==> src/rtl/evalpost_pkg.sv <==
// Shared definitions for the evaluator post-processing path:
// formatter FSM states, ASCII constants and digit-stack sizing.
package evalpost_pkg;

    typedef enum logic [2:0] {
        IDLE,
        LOAD,
        DIV,
        PUSH,
        EMIT,
        DONE
    } state_t;

    localparam logic [7:0] ZERO  = 8'h30;
    localparam logic [7:0] MINUS = 8'h2D;
    localparam logic [7:0] NUL   = 8'h00;
    localparam logic [7:0] CH_O  = 8'h4F;
    localparam logic [7:0] CH_V  = 8'h56;
    localparam logic [7:0] CH_F  = 8'h46;

    // Decimal digits needed for 2^(n-1), using log10(2) ~= 0.30103.
    function automatic int digit_count(input int n);
        return ((n - 1) * 30103) / 100000 + 1;
    endfunction

endpackage

==> src/rtl/udiv10_serial.sv <==
// Serial restoring divide-by-10: one quotient bit per cycle, N cycles total.
// The first step is taken on the go edge itself; ready is high once all N steps are done.
module udiv10_serial #(
    parameter int N = 16
) (
    input  logic         clk,
    input  logic         rst_n,
    input  logic         go,
    input  logic [N-1:0] dividend,
    output logic [N-1:0] quotient,
    output logic [3:0]   remainder,
    output logic         ready
);

    localparam int CW = $clog2(N + 1);

    logic [CW-1:0] cnt;
    logic [3:0]    rem_src;
    logic [3:0]    rem_nx;
    logic [N-1:0]  quo_src;
    logic [N-1:0]  quo_nx;
    logic [4:0]    trial;

    // quotient doubles as the shift register: dividend bits leave at the top,
    // quotient bits enter at the bottom.
    always_comb begin
        rem_src = go ? 4'h0 : remainder;
        quo_src = go ? dividend : quotient;
        trial   = {rem_src, quo_src[N-1]};
        if (trial >= 5'd10) begin
            rem_nx = 4'(trial - 5'd10);
            quo_nx = {quo_src[N-2:0], 1'b1};
        end else begin
            rem_nx = trial[3:0];
            quo_nx = {quo_src[N-2:0], 1'b0};
        end
    end

    always_ff @(posedge clk) begin
        if (!rst_n) begin
            cnt       <= '0;
            quotient  <= '0;
            remainder <= '0;
        end else if (go) begin
            quotient  <= quo_nx;
            remainder <= rem_nx;
            cnt       <= CW'(N - 1);
        end else if (cnt != '0) begin
            quotient  <= quo_nx;
            remainder <= rem_nx;
            cnt       <= cnt - CW'(1);
        end
    end

    assign ready = (cnt == '0);

endmodule

==> src/rtl/int_to_ascii.sv <==
// Formats a signed N-bit result (or "OVF") as a decimal ASCII stream with
// valid/ready handshake, and also collects it into a packed string.
module int_to_ascii
    import evalpost_pkg::*;
#(
    parameter int N   = 16,
    parameter int LEN = 100
) (
    input  logic             clk,
    input  logic             rst_n,
    input  logic             start,
    input  logic [N-1:0]     value,
    input  logic             ovf_in,
    output logic [7:0]       out_char,
    output logic             out_valid,
    input  logic             out_ready,
    output logic             out_last,
    output logic             busy,
    output logic [8*LEN-1:0] str,
    output logic             done
);

    localparam int D   = digit_count(N);
    localparam int SD  = (D < 3) ? 3 : D;
    localparam int SPW = $clog2(SD + 1);
    localparam int WPW = $clog2(LEN + 1);

    if (LEN < D + 1) begin : g_len_chk
        $error("int_to_ascii: LEN must be at least D+1");
    end

    state_t         state;
    state_t         state_nx;
    logic [N-1:0]   value_q;
    logic [N-1:0]   mag;
    logic [N-1:0]   dividend;
    logic [N-1:0]   quotient;
    logic [3:0]     remainder;
    logic           ovf_q;
    logic           neg;
    logic [7:0]     stack [SD];
    logic [SPW-1:0] sp;
    logic [WPW-1:0] wpos;
    logic           div_go;
    logic           div_ready;
    logic           accept;
    logic           last_char;
    logic [7:0]     cur_char;

    assign accept    = ((state == IDLE) || (state == DONE)) && start;
    assign mag       = value_q[N-1] ? -value_q : value_q;
    assign dividend  = (state == LOAD) ? mag : quotient;
    assign div_go    = ((state == LOAD) && !ovf_q) || ((state == PUSH) && (quotient != '0));
    // neg stays set until the '-' has been transferred, then digits pop off the stack.
    assign cur_char  = neg ? MINUS : stack[sp - SPW'(1)];
    assign last_char = !neg && (sp == SPW'(1));

    udiv10_serial #(.N(N)) u_div (
        .clk       (clk),
        .rst_n     (rst_n),
        .go        (div_go),
        .dividend  (dividend),
        .quotient  (quotient),
        .remainder (remainder),
        .ready     (div_ready)
    );

    always_ff @(posedge clk) begin
        if (!rst_n) state <= IDLE;
        else        state <= state_nx;
    end

    always_comb begin
        state_nx = state;
        case (state)
            IDLE, DONE: if (start) state_nx = LOAD;
            LOAD:       state_nx = ovf_q ? EMIT : DIV;
            DIV:        if (div_ready) state_nx = PUSH;
            PUSH:       state_nx = (quotient != '0) ? DIV : EMIT;
            EMIT:       if (out_ready && last_char) state_nx = DONE;
            default:    state_nx = IDLE;
        endcase
    end

    always_comb begin
        out_valid = 1'b0;
        out_char  = NUL;
        out_last  = 1'b0;
        busy      = 1'b0;
        done      = 1'b0;
        case (state)
            LOAD, DIV, PUSH: busy = 1'b1;
            EMIT: begin
                busy      = 1'b1;
                out_valid = 1'b1;
                out_char  = cur_char;
                out_last  = last_char;
            end
            DONE:    done = 1'b1;
            default: ;
        endcase
    end

    always_ff @(posedge clk) begin
        if (!rst_n) begin
            value_q <= '0;
            ovf_q   <= 1'b0;
            neg     <= 1'b0;
            sp      <= '0;
            wpos    <= '0;
            str     <= '0;
            for (int unsigned i = 0; i < SD; i++) stack[i] <= NUL;
        end else begin
            if (accept) begin
                value_q <= value;
                ovf_q   <= ovf_in;
            end
            case (state)
                LOAD: begin
                    str  <= '0;
                    wpos <= '0;
                    for (int unsigned i = 0; i < SD; i++) stack[i] <= NUL;
                    // "OVF" is preloaded as a 3-deep stack so EMIT needs no special case.
                    if (ovf_q) begin
                        neg      <= 1'b0;
                        stack[2] <= CH_O;
                        stack[1] <= CH_V;
                        stack[0] <= CH_F;
                        sp       <= SPW'(3);
                    end else begin
                        neg <= value_q[N-1];
                        sp  <= '0;
                    end
                end
                PUSH: begin
                    stack[sp] <= ZERO + {4'h0, remainder};
                    sp        <= sp + SPW'(1);
                end
                EMIT: begin
                    if (out_ready) begin
                        for (int unsigned i = 0; i < LEN; i++) begin
                            if (wpos == WPW'(i)) str[8*(LEN-1-i) +: 8] <= cur_char;
                        end
                        wpos <= wpos + WPW'(1);
                        if (neg) neg <= 1'b0;
                        else     sp  <= sp - SPW'(1);
                    end
                end
                default: ;
            endcase
        end
    end

endmodule

==> config.mk <==
export PLATFORM = asap7
export DESIGN_NAME = int_to_ascii
export DESIGN_NICKNAME = d
export VERILOG_FILES = /design/src/rtl/evalpost_pkg.sv /design/src/rtl/udiv10_serial.sv /design/src/rtl/int_to_ascii.sv
export SDC_FILE = /design/constraint.sdc
export NUM_CORES = 1
export LEC_CHECK = 0
export BUFFER_PORTS_ARGS = -buffer_cell BUFx2_ASAP7_75t_R
export CAP_MARGIN = 20
export CORE_ASPECT_RATIO = 1.25
export CORE_MARGIN = 1
export CORE_UTILIZATION = 58
export CORNER = TC
export CTS_BUF_LIST = BUFx2_ASAP7_75t_R BUFx4_ASAP7_75t_R BUFx8_ASAP7_75t_R
export DETAILED_ROUTE_END_ITERATION = 8
export GPL_ROUTABILITY_DRIVEN = 0
export PLACE_DENSITY = 0.95
export SLEW_MARGIN = 5
export SYNTH_ARGS = -nofsm -noshare
export SYNTH_HDL_FRONTEND = slang
export SYNTH_HIERARCHICAL = 1
export SYNTH_MINIMUM_KEEP_SIZE = 0
export SYNTH_SLANG_ARGS = --single-unit
==> constraint.sdc <==
# times in ps, capacitances in fF
create_clock -name clk -period 770 [get_ports clk]
set_input_delay 154 -clock clk [delete_from_list [all_inputs] [get_ports clk]]
set_output_delay 154 -clock clk [all_outputs]
set_load 0.5 [all_outputs]
==> asap7_excerpts/config.mk <==
# Some lines of asap7/config.mk
# A value set with ?= is a default, which the design's own settings replace.
export DONT_USE_CELLS          = *x1p*_ASAP7* *xp*_ASAP7*
export DONT_USE_CELLS          += SDF* ICG*
export PLACE_DENSITY ?= 0.60
export MIN_ROUTING_LAYER       ?= M2
export MIN_CLK_ROUTING_LAYER   ?= M4
export MAX_ROUTING_LAYER       ?= M7
==> asap7_excerpts/tech.lef <==
# Some lines of asap7/lef/asap7_tech_1x_201209.lef
LAYER M1
  TYPE ROUTING ;
  DIRECTION VERTICAL ;
  PITCH 0.036 ;
  WIDTH 0.018 ;
END M1
LAYER M2
  TYPE ROUTING ;
  DIRECTION HORIZONTAL ;
  WIDTH 0.018 ;
  PITCH 0.045 0.036 ;
END M2
LAYER M3
  TYPE ROUTING ;
  DIRECTION VERTICAL ;
  PITCH 0.036 ;
  WIDTH 0.018 ;
END M3
LAYER M4
  TYPE ROUTING ;
  DIRECTION HORIZONTAL ;
  PITCH 0.048 ;
  WIDTH 0.024 ;
END M4
LAYER M5
  TYPE ROUTING ;
  DIRECTION VERTICAL ;
  PITCH 0.048 ;
  WIDTH 0.024 ;
END M5
LAYER M6
  TYPE ROUTING ;
  DIRECTION HORIZONTAL ;
  PITCH 0.064 ;
  WIDTH 0.032 ;
END M6
LAYER M7
  TYPE ROUTING ;
  DIRECTION VERTICAL ;
  PITCH 0.064 ;
  WIDTH 0.032 ;
  TYPE ROUTING ;
  DIRECTION VERTICAL ;
END M7
# Some lines of asap7/lef/asap7sc7p5t_28_R_1x_220121a.lef
SITE asap7sc7p5t
  CLASS CORE ;
  SIZE 0.054 BY 0.270 ;
END asap7sc7p5t
==> asap7_excerpts/setRC.tcl <==
# Some lines of asap7/setRC.tcl
# Resistance in kohm and capacitance in fF, per um of wire. Final timing uses extracted values instead.
set_layer_rc -layer M2 -resistance 4.62311E-02 -capacitance 1.84542E-01
set_layer_rc -layer M3 -resistance 3.63251E-02 -capacitance 1.53955E-01
set_layer_rc -layer M4 -resistance 2.03083E-02 -capacitance 1.89434E-01
set_layer_rc -layer M5 -resistance 1.93005E-02 -capacitance 1.71593E-01
set_layer_rc -layer M6 -resistance 1.18619E-02 -capacitance 1.76146E-01
set_layer_rc -layer M7 -resistance 1.25311E-02 -capacitance 1.47030E-01
set_wire_rc -signal -resistance 3.23151E-02 -capacitance 1.73323E-01
set_wire_rc -clock -resistance 5.13971E-02 -capacitance 1.44549E-01
==> asap7_excerpts/cells.lib <==
/* Excerpt of the cell library that the flow read, with its values unchanged. It holds, for a
   selection of cell families, the type with the most total area after synthesis (run 1). Some cells
   of the worst setup path after synthesis (run 1) are included. Delay tables are given for some
   arcs of that path. Of an arc's conditions, only those that set its delay on the path are kept.
   The other tables are samples, cut to their first index points. Units and nominal conditions, the
   same in each file, are given once. Other cells, attributes and tables are omitted. */
/* asap7/lib/NLDM/asap7sc7p5t_AO_RVT_TT_nldm_211120.lib.gz */
library (asap7sc7p5t_AO_RVT_TT_nldm_211120) {
  delay_model : table_lookup;
  capacitive_load_unit (1,ff);
  leakage_power_unit : "1pW";
  time_unit : "1ps";
  voltage_unit : "1V";
  input_threshold_pct_fall : 50;
  input_threshold_pct_rise : 50;
  nom_temperature : 25;
  nom_voltage : 0.7;
  output_threshold_pct_fall : 50;
  output_threshold_pct_rise : 50;
  slew_lower_threshold_pct_fall : 10;
  slew_lower_threshold_pct_rise : 10;
  slew_upper_threshold_pct_fall : 90;
  slew_upper_threshold_pct_rise : 90;
  operating_conditions (PVT_0P7V_25C) {
    process : 1;
    temperature : 25;
    voltage : 0.7;
  }
  cell (AO32x1_ASAP7_75t_R) {
    area : 0.11664;
    leakage_power () {
      value : 118.948;
    }
    pin (Y) {
      direction : output;
      function : "(A1 * A2 * A3) + (B1 * B2)";
    }
    pin (A1) {
      direction : input;
      capacitance : 0.502399;
    }
    pin (A2) {
      direction : input;
      capacitance : 0.416872;
    }
    pin (A3) {
      direction : input;
      capacitance : 0.465327;
    }
    pin (B1) {
      direction : input;
      capacitance : 0.443051;
    }
    pin (B2) {
      direction : input;
      capacitance : 0.401133;
    }
  }
}
/* asap7/lib/NLDM/asap7sc7p5t_INVBUF_RVT_TT_nldm_220122.lib.gz */
library (asap7sc7p5t_INVBUF_RVT_TT_nldm_211120) {
  cell (INVx1_ASAP7_75t_R) {
    area : 0.04374;
    leakage_power () {
      value : 51.1588;
    }
    pin (Y) {
      direction : output;
      function : "!A";
    }
    pin (A) {
      direction : input;
      capacitance : 0.619928;
    }
  }
}
/* asap7/lib/NLDM/asap7sc7p5t_OA_RVT_TT_nldm_211120.lib.gz */
library (asap7sc7p5t_OA_RVT_TT_nldm_211120) {
  lu_table_template (delay_template_7x7_x1) {
    variable_1 : input_net_transition;
    variable_2 : total_output_net_capacitance;
  }
  cell (OAI22x1_ASAP7_75t_R) {
    area : 0.1458;
    pin (Y) {
      direction : output;
      function : "(!A1 * !A2) + (!B1 * !B2)";
      timing () {
        related_pin : "B1";
        timing_sense : negative_unate;
        timing_type : combinational;
        when : "(A1 * A2 * !B2)";
        cell_rise (delay_template_7x7_x1) {
          index_1 ("5, 10, 20, 40, 80, 160, 320");
          index_2 ("0.72, 1.44, 2.88, 5.76, 11.52, 23.04, 46.08");
          values ( \
            "12.1589, 14.997, 20.6218, 31.7974, 54.1219, 98.6756, 187.822", \
            "13.4976, 16.3431, 21.9972, 33.1611, 55.5217, 100.104, 189.222", \
            "16.0716, 18.9829, 24.6691, 35.9012, 58.2005, 102.816, 191.979", \
            "20.0724, 23.5159, 29.8229, 41.0828, 63.6485, 108.322, 197.21", \
            "25.8012, 30.104, 37.6969, 51.0261, 74.3839, 118.89, 208.129", \
            "33.9399, 39.559, 49.408, 65.8228, 93.3456, 140.7, 230.165", \
            "45.9407, 53.0924, 65.8847, 86.9499, 121.151, 178.092, 272.694" \
          );
        }
      }
    }
    pin (A1) {
      direction : input;
      capacitance : 1.07027;
    }
    pin (A2) {
      direction : input;
      capacitance : 1.2082;
    }
    pin (B1) {
      direction : input;
      capacitance : 0.978748;
    }
    pin (B2) {
      direction : input;
      capacitance : 1.12179;
    }
  }
}
/* asap7/lib/NLDM/asap7sc7p5t_SEQ_RVT_TT_nldm_220123.lib */
library (asap7sc7p5t_SEQ_RVT_TT_nldm_220123) {
  lu_table_template (delay_template_7x7) {
    variable_1 : input_net_transition;
    variable_2 : total_output_net_capacitance;
  }
  power_lut_template (passive_power_template_7x1) {
    variable_1 : input_transition_time;
  }
  cell (DFFHQNx1_ASAP7_75t_R) {
    area : 0.2916;
    leakage_power () {
      value : 229.737;
    }
    pin (QN) {
      direction : output;
      function : "IQN";
      timing () {
        related_pin : "CLK";
        timing_sense : non_unate;
        timing_type : rising_edge;
        cell_fall (delay_template_7x7) {
          index_1 ("5, 10, 20, 40, 80, 160, 320");
          index_2 ("0.72, 1.44, 2.88, 5.76, 11.52, 23.04, 46.08");
          values ( \
            "45.3965, 50.6291, 58.9449, 71.3712, 92.0028, 130.155, 205.035", \
            "47.1353, 52.3665, 60.6831, 73.1098, 93.7363, 131.906, 206.78", \
            "50.4067, 55.6394, 63.9543, 76.3841, 97.0178, 135.181, 210.049", \
            "56.0443, 61.2689, 69.5821, 82.014, 102.663, 140.816, 215.688", \
            "63.7522, 69.0054, 77.3232, 89.7627, 110.403, 148.556, 223.446", \
            "74.2208, 79.4393, 87.7537, 100.194, 120.85, 159.017, 233.905", \
            "88.24, 93.4425, 101.744, 114.199, 134.848, 173.039, 247.907" \
          );
        }
      }
    }
    pin (CLK) {
      direction : input;
      capacitance : 0.474736;
      internal_power () {
        when : "(!D * !QN)";
        fall_power (passive_power_template_7x1) {
          index_1 ("5, 10");
          values ( \
            "0.573837, 0.570405" \
          );
        }
      }
    }
    pin (D) {
      direction : input;
      capacitance : 0.558822;
    }
    ff (IQN,IQNN) {
      clocked_on : "CLK";
      next_state : "!D";
    }
  }
}
/* asap7/lib/NLDM/asap7sc7p5t_SIMPLE_RVT_TT_nldm_211120.lib.gz */
library (asap7sc7p5t_SIMPLE_RVT_TT_nldm_211120) {
  power_lut_template (power_template_7x7_x1) {
    variable_1 : input_transition_time;
    variable_2 : total_output_net_capacitance;
  }
  cell (AND3x1_ASAP7_75t_R) {
    area : 0.08748;
    leakage_power () {
      value : 100.76;
    }
    pin (Y) {
      direction : output;
      function : "(A * B * C)";
      internal_power () {
        related_pin : "C";
        rise_power (power_template_7x7_x1) {
          index_1 ("5, 10, 20");
          index_2 ("0.72, 1.44, 2.88");
          values ( \
            "0.0961498, 0.100344, 0.104852", \
            "0.092988, 0.09699, 0.101525", \
            "0.0883267, 0.0919577, 0.0942104" \
          );
        }
      }
    }
    pin (A) {
      direction : input;
      capacitance : 0.589755;
    }
    pin (B) {
      direction : input;
      capacitance : 0.553015;
    }
    pin (C) {
      direction : input;
      capacitance : 0.55229;
    }
  }
}
# Word-level counts from Yosys, hierarchy flattened
# Memory sizes are Yosys's and may differ from the RTL's.
# Index checks and enable logic that the tools add are counted.
# W data, S select, Z words.
dict set report classes {
  n_addsub 7
  order_cmp 1
  n_eq_ne 210
  n_mux 157
  bitwise_logic 9
  reduce_logical 124
}
# operator count
set ops {}
lappend ops {{$pmux W800 S2} 1}
lappend ops {{$mux W8} 102}
lappend ops {{$mux W800} 1}
lappend ops {{$reduce_and A3 Y1} 102}
lappend ops {{$eq A7 B7 Y1 const B} 36}
lappend ops {{$eq A7 B6 Y1 const B} 32}
lappend ops {{$ne A2 B2 Y1 const B} 105}
lappend ops {{$eq A7 B5 Y1 const B} 16}
lappend ops {{$mux W16} 5}
lappend ops {{$mux W7} 10}
lappend ops {{$eq A7 B4 Y1 const B} 8}
lappend ops {{$eq A7 B3 Y1 const B} 4}
lappend ops {{$mux W3} 8}
lappend ops {{$mux W4} 6}
lappend ops {{$mux W1} 19}
lappend ops {{$neg A16 Y16} 1}
lappend ops {{$reduce_bool A16 Y1} 1}
lappend ops {{$pmux W3 S5} 1}
lappend ops {{$eq A7 B2 Y1 const B} 2}
lappend ops {{$pmux W7 S2} 1}
lappend ops {{$pmux W3 S3} 1}
lappend ops {{$or A1 B1 Y1} 8}
lappend ops {{$add A6 B4 Y7 const A} 1}
lappend ops {{$add A7 B1 Y7 const B} 1}
lappend ops {{other kinds (25)} 36}
dict set report totals {
  regBits 856
  mem_bits_rw 35
  elab_cells 619
  memories 1
}
# name words word_bits rd rd_clocked_by_memory_dff wr line
set mem_list {}
lappend mem_list {stack 5 7 1 0 5 int_to_ascii.sv:41} ;# logic [7:0] stack [SD];

# Depth between registers and ports, before layout
# Gate-level depths: netlist (run 1).
dict set report depth {
  ltp_word 8
  ltp_mapped 13
}

# Modules after synthesis
# The synthesis (run 1) kept the hierarchy.
# module n_inst cells_each area_each_um2 seq_area_each_um2
set modules_own_cells {}
lappend modules_own_cells {int_to_ascii 1 4051 510.256 225.115}
lappend modules_own_cells {udiv10_serial 1 161 19.800 7.290}

# Worst setup path before layout (run 1)
# Ideal clock, no wire load.
dict set report synth_path {
  kind {register -> output}
  startpoint {register sp[1]}
  endpoint {output port out_char[6]}
  t_arrival_ps 243.9
  slack_ps 372.1
  stages_incl_launch_ff 9
  path_buffers 4
  cell_sequence {DFFHQNx1 BUFx6f BUFx6f AND2x2 AO21x1 OAI22x1 BUFx3 BUFx2 AND2x2}
}
dict set report synth_between {
  elab_chain_cells 4
}
# element line
set synth_rtl {}
lappend synth_rtl {{start, declared} int_to_ascii.sv:42} ;# logic [SPW-1:0] sp;
lappend synth_rtl {{start signal, assigned} int_to_ascii.sv:137} ;# sp <= sp + SPW'(1);
lappend synth_rtl {{start signal, assigned} int_to_ascii.sv:146} ;# else sp <= sp - SPW'(1);
lappend synth_rtl {{$sub A3 B1 Y3} int_to_ascii.sv:55} ;# assign cur_char = neg ? MINUS : stack[sp - SPW'(1)];
lappend synth_rtl {{$mem_v2 Z5 W7} -}
lappend synth_rtl {{$mux W8} int_to_ascii.sv:55}
lappend synth_rtl {{$mux W8} int_to_ascii.sv:91} ;# case (state)
lappend synth_rtl {{end, declared} int_to_ascii.sv:14} ;# output logic [7:0] out_char,
# No other way between the ends.

# Final worst setup path (run 1)
dict set report layout_path {
  startpoint {register sp[1]}
  endpoint {output port out_char[0]}
}
# The elaborated chain is that of the path after synthesis.

# The excerpt's cells in the synthesized netlist (run 1)
# cell_type count area_um2
set synth_cell_usage {}
lappend synth_cell_usage {DFFHQNx1 797 232.405}
lappend synth_cell_usage {AND3x1 423 37.004}
lappend synth_cell_usage {AO32x1 315 36.742}
lappend synth_cell_usage {INVx1 765 33.461}
lappend synth_cell_usage {OAI22x1 1 0.146}
lappend synth_cell_usage {{other types (38)} 1911 190.298}
lappend synth_cell_usage {total 4212 530.056}

# Slew, load and delay along the worst setup path after synthesis (run 1)
# Ideal clock, no wire load.
dict set report synth_launch {
  kind {register -> output}
  launch_clock_arrival_ps 0.0
}
# cell_type arc edges in_slew_ps fanout output_load_fF cell_delay_ps t_out_ps
set synth_arcs {}
lappend synth_arcs {DFFHQNx1 {CLK -> QN} {rise -> fall} 0.0 2 1.82 51.1 51.1}
lappend synth_arcs {BUFx6f {A -> Y} {fall -> fall} 27.6 10 9.14 28.0 79.1}
lappend synth_arcs {BUFx6f {A -> Y} {fall -> fall} 15.5 10 7.28 22.9 102.0}
lappend synth_arcs {AND2x2 {A -> Y} {fall -> fall} 13.0 1 0.57 20.9 122.9}
lappend synth_arcs {AO21x1 {B -> Y} {fall -> fall} 7.4 1 0.98 22.5 145.4}
lappend synth_arcs {OAI22x1 {B1 -> Y} {fall -> rise} 11.8 2 1.16 15.7 161.2}
lappend synth_arcs {BUFx3 {A -> Y} {rise -> rise} 27.0 10 5.21 28.1 189.2}
lappend synth_arcs {BUFx2 {A -> Y} {rise -> rise} 19.8 10 5.50 30.9 220.1}
lappend synth_arcs {AND2x2 {B -> Y} {rise -> rise} 27.9 1 0.50 23.7 243.9}
dict set report synth_capture {
  t_arrival_ps 243.9
  t_required_ps 616.0
  slack_ps 372.1
}

==> metrics, run 1 <==
commonest non-fill, non-tap cell in the layout DFFHQNx1; Hold Crit Class flip-flop to flip-flop; CTS tree done; I/O Buffers 731; CP max FO 38; clk_skew 7.99 ps; Worst EP arrival 514 ps; final period utilization 86.8%; Gate Count Post-Synth 4,212; Synth async-reset ratio 0%; mapped cell area 530 um2; clock sink count 797; worst r2r path cells 6; Die Span Y 35.8 um; R2R Setup Slk 181 ps; grt total ovfl 0; average wire per standard cell 3.19 um; largest family of logic cells by synthesized area compound AO/OA/AOI/OAI gates; FMAX 1.50 GHz; Crit. End Element output pin; most frequent cells in the layout DFFHQNx1, INVx1, BUFx2; final setup margin 102 ps; Final ANT Viol Nets 0; Worst Setup EP out_char[0]; final setup TNS 0 ps; register area share after synthesis 43.8%; synthesized flop and latch total 797; First DRT Iteration DRCs 1,349; hold slack 53.9 ps; Worst setup startpoint sp[1]; DP Worst Slack 221 ps; diodes inserted 0; drt first pass iters 5; setup repair bufs after CTS 0; post-synthesis cell type count 43; CP Class flip-flop to output pin; clk buf depth 3; Fillers 3,999; post-CTS sizing 0; Setup crit start kind flip-flop; PD cells 6590 nW/um2; final hold vios 0; vias per cell 8.59; area delta synth->final 10.4%; Worst-path clk slew 16 ps; Warnings, synthesis 33; share of layout cells above drive strength 1 33.6%; Worst-Margin Slew 474 ps; post-synthesis xor/xnor area fraction 0.517%; relative slew slack -48.2%; clk root buf BUFx8; post-cts hold buffer count 0; RSZ-0062 raised after global routing no; gr usage total 17.8%; Avg Synthesized Cell Area 0.126 um2; Compound-Gate Fraction of Synth Area 25.3%; final setup fails 0; area share of fa/ha/maj cells after synthesis 0%; DR vias 43,674; post-synthesis simple-gate area fraction 16.7%; reg2reg start sp[1]; die width 29.0 um; peak supply drop 0.00465 V; Worst EP required 616 ps; Leakage 588 nW; first-pass GRT wire length 22.8 mm; drt drc 0; status finished, violations left; CTS Buf Count 88; Worst-Skew Late Latency 98 ps; failing checks slew limit; Synth Flop Type DFFHQNx1; core area 904 um2; fin. max-slew vios 61; vias in the first global route 38,061; I/O pins 833; # rows 124; HPWL after DPL 11.1 mm; Starting Density 58.6%; die area 1040 um2; largest net degree at the start of global routing 265; H-tree depth 3; final WL 16.2 mm; fin nets 4,733; maximum capacitance violations 0; crit path time final 668 ps; Worst R2R End str[434]
[power by group]
part	switching (mW)	total (mW)	leakage [nW]	internal (mW)
Combinational	0.934	1.42	384	0.485
Clock	0.445	0.954	28.8	0.508
Sequential	0.0685	1.49	175	1.42
Total	1.45	3.86	588	2.41
[through the flow]
stage | cells | power (mW) | util, % | cell area, um2
final | 5086 | 3.86 | 64.8 | 585
after global routing | 5086 | 3.93 | 64.8 | 585
after CTS | 5083 | 3.80 | 64.6 | 584
after detailed placement | 4930 | 2.89 | 62.2 | 562
after global placement | 4930 | 2.87 | 62.2 | 562
after floorplan | 4312 | 2.79 | - | 534
[worst max-delay path, stage by stage (launching register included)]
cell and delay (ps):
DFFHQNx1 50, BUFx3 48, INVx1 84, OA211x2 60, OA33x2 93, AND2x2 46, BUFx2 19
[cell families after synthesis]
kind of cell,after synthesis
simple gates,976
xor+xnor,17
compound gates,1201
buf+inv,1220
flops,797
other cells,1
[cells in the mapped netlist, drive strengths merged (3+ instances only)]
library cell  number  share of area, %
OR5               31              0.68
OA211            111               2.4
AND5               6              0.13
AO22               3             0.074
OR2               16              0.26
XNOR2             10              0.31
AO31              35               1.5
OA33               3             0.083
AND3             424               7.0
NOR2              32              0.53
OA21             191               3.7
OR3               40              0.66
OAI21             59               1.3
INV              767               6.3
AND4              57               1.1
NAND2             70               1.2
AOI21             48               1.1
XOR2               7              0.21
AND2             270               4.5
DFFHQN           797                44
AO32             315               6.9
NAND3              3              0.12
AO21             394               6.5
BUF              453               7.3
OA31              37               1.5
OR4               21              0.40
NOR3               6              0.18
[worst min-delay path by stage]
stage	from	end	slack, ps	cells after the start
floorplan	stack[0][5]	stack[0][5]	50	1
global placement	stack[1][5]	stack[1][5]	53	1
detailed placement	stack[2][5]	stack[2][5]	54	1
CTS	stack[2][5]	stack[2][5]	54	1
global route	stack[2][5]	stack[2][5]	54	1
finish	stack[2][5]	stack[2][5]	54	1
[state kept, by name, indices dropped and copies added, names as in the netlist]
name             count
sp                   3
stack               41
ovf_q                1
str                700
u_div/quotient      16
wpos                 7
state                3
neg                  1
u_div/cnt            5
value_q             16
u_div/remainder      4
[metal layers]
| metal | track usage (%) | vias up | wire length [um] |
|---|---|---|---|
| M1 | - | 15146 | - |
| M2 | 36.3 | 22569 | 4590 |
| M3 | 36.6 | 4995 | 7770 |
| M4 | 7.22 | 942 | 2770 |
| M5 | 6.80 | 20 | 1080 |
| M6 | 0 | 2 | 17 |
| M7 | 0 | - | 2 |
[final cells by class]
| type | count | area, um2 | area share [%] |
|---|---|---|---|
| clock inverter | 17 | 1.65 | 0.281 |
| clock buffer | 136 | 20.6 | 3.52 |
| multi-input combinational | 2194 | 225 | 38.5 |
| timing repair buffer | 763 | 58.1 | 9.93 |
| tie | 101 | 4.42 | 0.755 |
| inverter | 767 | 33.6 | 5.75 |
| sequential | 797 | 232 | 39.7 |
| tap | 311 | 9.07 | 1.55 |
No activity file was read; power rests on OpenSTA's default activity.
==> run 2: changes to the inputs <==
--- a/config.mk
+++ b/config.mk
@@ -6,15 +6,15 @@
 export NUM_CORES = 1
 export LEC_CHECK = 0
 export BUFFER_PORTS_ARGS = -buffer_cell BUFx2_ASAP7_75t_R
-export CAP_MARGIN = 20
+export CAP_MARGIN = 30
 export CORE_ASPECT_RATIO = 1.25
 export CORE_MARGIN = 1
-export CORE_UTILIZATION = 58
+export CORE_UTILIZATION = 40
 export CORNER = TC
 export CTS_BUF_LIST = BUFx2_ASAP7_75t_R BUFx4_ASAP7_75t_R BUFx8_ASAP7_75t_R
 export DETAILED_ROUTE_END_ITERATION = 8
 export GPL_ROUTABILITY_DRIVEN = 0
-export PLACE_DENSITY = 0.95
+export PLACE_DENSITY = 0.74
 export SLEW_MARGIN = 5
 export SYNTH_ARGS = -nofsm -noshare
 export SYNTH_HDL_FRONTEND = slang
==> constraint.sdc (replaced) <==
# times in ps, capacitances in fF
create_clock -name clk -period 840 [get_ports clk]
set_input_delay 168 -clock clk [delete_from_list [all_inputs] [get_ports clk]]
set_output_delay 168 -clock clk [all_outputs]
set_load 0.5 [all_outputs]
==> run 2 against run 1 <==
The run still ends with slew limit unresolved. Flip-flop and latch count is the same. Hold slack worse by 1.9 ps. Worst setup slack gained 32 ps. Combinational power shrank 8%. Routed wire length grew 4.7%. Global-route usage decreased by 4.6 points. First-iteration DRC count fell by 3.5%. Final area grew 0.58%. Clock power decreased by 6.7%. Critical endpoint is now out_char[5]. Total power shrank 7.9%. Via count down 2.9%. Critical path type unchanged. Utilization down 20 points.
==> metrics, run 2 (synthesis gave the netlist of run 1 again) <==
status finished, violations left; failing checks slew limit; clock sink count 797 (unchanged); critical-path cell list INVx1 > OA211x2 > AOI21x1 > AO22x2 > BUFx2; drt drc 0 (unchanged); HPWL after DPL 11.8 mm (+6.8%); Setup crit start kind flip-flop; I/O Buffers 731 (unchanged); diodes inserted 0 (unchanged); dpl cells 4,997 (+1.4%); CP max stage cell DFFHQNx1; clk root buf BUFx8; FF/Latch Area 232 um2 (unchanged); final setup fails 0 (unchanged); clk_skew 10.6 ps (+2.61 ps); Worst EP arrival 538 ps (+24 ps); placed instance area 564 um2 (+0.44%); most frequent cells in the layout DFFHQNx1, BUFx2, INVx1; Crit. End Element output pin; Final ANT Viol Nets 0 (unchanged); Largest register FFs 700 (unchanged); average wire per standard cell 3.29 um (+3.2%); die width 34.6 um (+19%); maximum capacitance violations 0 (unchanged); Leakage 591 nW (+0.41%); relative slew slack -95.3% (-47 points); Die Span Y 42.7 um (+19%); FMAX 1.42 GHz; die area 1480 um2 (+42%); first-pass GRT wire length 23.6 mm (+3.2%); commonest non-fill, non-tap cell in the layout DFFHQNx1; CTS tree done; critical path's top delay family compound AO/OA/AOI/OAI gates; CTS Buf Count 91 (+3.4%); largest net degree at the start of global routing 225 (-15%); vias in the first global route 37,067 (-2.6%); total power draw 3.56 mW (-7.9%); PD cells 6040 nW/um2 (-8.4%); grt total ovfl 0 (unchanged); clk buf depth 3 (unchanged); DR vias 42,411 (-2.9%); core area 1320 um2 (+46%); fin nets 4,739 (+0.13%); vias per cell 8.22 (-4.3%); RSZ-0062 raised after global routing no; final setup TNS 0 ps (unchanged); multi-input logic area 225 um2 (unchanged); # rows 150 (+21%); H-tree depth 3 (unchanged); setup repair bufs after CTS 0 (unchanged); WP buf/inv 2 (-1); Worst-Skew Late Latency 104 ps (+5 ps); Layout Utilization 44.7% (-20 points); crit path time final 706 ps; final period utilization 84.0%; CP Class flip-flop to output pin; I/O pins 833 (unchanged); area delta synth->final 11.1%; gr usage total 13.1% (-4.6 points); First DRT Iteration DRCs 1,302 (-3.5%); Reg with most FFs str; CP max FO 37 (-2.6%); final cell count without fillers 5,161 (+1.5%); post-cts hold buffer count 0 (unchanged); final instance area 589 um2 (+0.58%); post-CTS sizing 0 (unchanged); Worst EP required 672 ps (+56 ps); final hold vios 0 (unchanged); final WL 17.0 mm (+4.7%); Worst-Margin Slew 625 ps (+151 ps); Regs by FF count str: 700 flops, stack: 41 flops; Hold Crit Class flip-flop to flip-flop; Starting Density 40.3% (-18 points); Fillers 6,596 (+65%); share of layout cells above drive strength 1 33.7% (+0.14 points); Worst-path clk slew 16 ps (about the same); CP max stage delay 141 ps (+48 ps); drt first pass iters 4 (-1); fin. max-slew vios 196 (+220%); peak supply drop 0.00377 V (-19%)
==> run 2: stage by stage <==
stage                     hold slack [ps]  worst slack (ps)
after floorplan                      49.9               428
after global placement               51.2               266
after detailed placement             51.8               259
after CTS                            51.9               138
after global routing                 53.8               114
final                                51.9               134
==> run 2: final timing paths <==
check,slack (ps),end,from,cells after the start
setup / recovery,134,out_char[5],sp[0],5
hold / removal,52,stack[0][5],stack[0][5],1
setup reg to reg,266,str[629],sp[0],6
hold reg to reg,52,stack[0][5],stack[0][5],1
==> run 2: area by class of cell <==
type	count	area share, %
Timing Repair Buffer	766	10.0
Clock buffer	143	3.63
Sequential cell	797	39.5
Multi-Input combinational cell	2194	38.3
Tie cell	101	0.750
Tap cell	376	1.86
Clock inverter	17	0.258
Inverter	767	5.71
==> run 2: routing by layer <==
metal	vias up	global-route usage (%)	wire length [um]
M1	15161	-	-
M2	22895	27.9	5630
M3	3678	25.6	7810
M4	669	7.23	2810
M5	6	3.79	741
M6	2	0	4
M7	-	0	1
==> run 2: power by group <==
group	internal (mW)	total (mW)	switching, mW	leakage [nW]
Clock	0.479	0.890	0.411	29.5
Sequential	1.30	1.37	0.0655	175
Combinational	0.439	1.30	0.861	386
==> run 3: changes to the inputs <==
==> constraint.sdc (replaced) <==
# times in ps, capacitances in fF
create_clock -name clk -period 685 [get_ports clk]
set_input_delay 137 -clock clk [delete_from_list [all_inputs] [get_ports clk]]
set_output_delay 137 -clock clk [all_outputs]
set_load 0.5 [all_outputs]
==> run 3 against run 2 <==
The run still ends with slew limit unresolved. Clock skew fell by 0.52 ps. Routed wire length shrank 0.69%. Clock power increased by 22%. Sequential power up 22%. Register-to-register slack got worse by 110 ps. Hold slack improved by 0.34 ps. Flip-flop and latch count stayed put. Critical path depth is 1 higher. Largest cell class unchanged.
==> metrics, run 3 (synthesis gave the netlist of run 1 again) <==
status finished, violations left; failing checks slew limit; I/O pins 833 (unchanged); Worst-Skew Late Latency 103 ps (about the same); final cell count without fillers 5,159 (-0.039%); Hold Crit Class flip-flop to flip-flop; vias per cell 8.20 (-0.20%); Leakage 589 nW (-0.18%); CP Class flip-flop to output pin; relative slew slack -0.0573% (+95 points); Regs by FF count str: 700 flops, stack: 41 flops; Setup crit start kind flip-flop; core area 1320 um2 (unchanged); clk buf depth 3 (unchanged); peak supply drop 0.00724 V (+92%); clock sink count 797 (unchanged); most frequent cells in the layout DFFHQNx1, INVx1, BUFx2; die width 34.6 um (unchanged); Fillers 6,564 (-0.49%); post-CTS sizing 0 (unchanged); first-pass GRT wire length 23.3 mm (-0.99%); Hold EP stack[1][5]; Worst EP arrival 478 ps (-60 ps); grt total ovfl 0 (unchanged); setup repair bufs after CTS 0 (unchanged); FMAX 1.63 GHz; share of layout cells above drive strength 1 33.7% (about the same); Worst-Margin Slew 320 ps (-305 ps); worst r2r path cells 7 (+1); RSZ-0062 raised after global routing no; final setup TNS 0 ps (unchanged); crit path time final 615 ps; hold slack 52.3 ps (+0.337 ps); drt first pass iters 7 (+3); CTS tree done; diodes inserted 0 (unchanged); H-tree depth 3 (unchanged); final hold vios 0 (unchanged); post-cts hold buffer count 0 (unchanged); vias in the first global route 36,568 (-1.3%); Die Span Y 42.7 um (unchanged); DR vias 42,308 (-0.24%); clk root buf BUFx8; CTS Buf Count 93 (+2.2%); final setup fails 0 (unchanged); dpl cells 5,005 (+0.16%); die area 1480 um2 (unchanged); average wire per standard cell 3.27 um (-0.65%); FF/Latch Area 232 um2 (unchanged); Hold Crit Start stack[1][5]; Worst R2R End str[446]; CP max FO 20 (-46%); gr usage total 13.1% (-0.091 points); Worst-path clk slew 15 ps (-2 ps); fin nets 4,746 (+0.15%); area delta synth->final 10.9%; final WL 16.9 mm (-0.69%); final period utilization 89.7%; Layout Utilization 44.6% (-0.075 points); reg2reg start sp[1]; Largest register FFs 700 (unchanged); commonest non-fill, non-tap cell in the layout DFFHQNx1; PD cells 7410 nW/um2 (+23%); Reg with most FFs str; Worst EP required 548 ps (-124 ps); largest net degree at the start of global routing 197 (-12%); # rows 150 (unchanged); R2R Setup Slk 161 ps (-106 ps); Final ANT Viol Nets 0 (unchanged); clk_skew 10.1 ps (-0.518 ps); HPWL after DPL 11.8 mm (-0.64%); First DRT Iteration DRCs 1,138 (-13%); maximum capacitance violations 0 (unchanged); Crit. End Element output pin; Starting Density 40.3% (unchanged); hold depth 1 (unchanged); I/O Buffers 731 (unchanged); fin. max-slew vios 3 (-98%); multi-input logic area 225 um2 (unchanged); drt drc 0 (unchanged)
==> run 3: cell count changes in the layout (fill, tap and decap cells not counted), sizes merged <==
cell / before / now
INV: 783 / 781
CKINVDC: 1 / 0
BUF: 909 / 910
==> run 3: per-layer routing <==
layer | up-vias | GRT usage (%) | routed length (um)
M4 | 575 | 6.87 | 2750
M7 | - | 0 | 3
M1 | 15166 | - | -
M3 | 3577 | 26.2 | 7890
M2 | 22978 | 27.8 | 5640
M5 | 8 | 2.93 | 576
M6 | 4 | 0.105 | 13
==> run 3: metrics by stage <==
step | area, um2 | total power, mW | setup WS, ps
floorplan | 534 | 3.14 | 296
global placement | 565 | 3.28 | 176
detailed placement | 565 | 3.28 | 172
CTS | 587 | 4.34 | 67.1
global route | 588 | 4.47 | 49.4
finish | 588 | 4.36 | 70.4
==> run 3: how the worst max path moves through the flow <==
| stage | slack (ps) | startpoint | to |
|---|---|---|---|
| after floorplan | 296 | state[0] | u_div/remainder[0] |
| after global placement | 176 | out_ready | str[85] |
| after detailed placement | 172 | out_ready | str[277] |
| after CTS | 67 | sp[1] | out_char[2] |
| after global routing | 49 | sp[1] | out_char[2] |
| final | 70 | sp[1] | out_char[2] |
==> run 3: report_power, final <==
group | internal [mW] | switching [mW] | total (mW)
sequential | 1.60 | 0.0767 | 1.67
combinational | 0.536 | 1.05 | 1.59
clock | 0.594 | 0.499 | 1.09
==> run 3: final cells by class <==
cell class / instances / share of cell area [%]
tie: 101 / 0.752
tap: 376 / 1.87
clock inverter: 14 / 0.193
multi-input combinational: 2194 / 38.4
sequential: 797 / 39.5
clock buffer: 139 / 3.65
timing repair buffer: 771 / 9.92
inverter: 767 / 5.72
==> run 3: critical path, stage by stage, from the launching register on <==
cell and delay [ps]:
DFFHQNx1 87, INVx1 95, NAND2x1 18, OA211x2 39, OA33x2 73, AND2x2 38, BUFx2 19
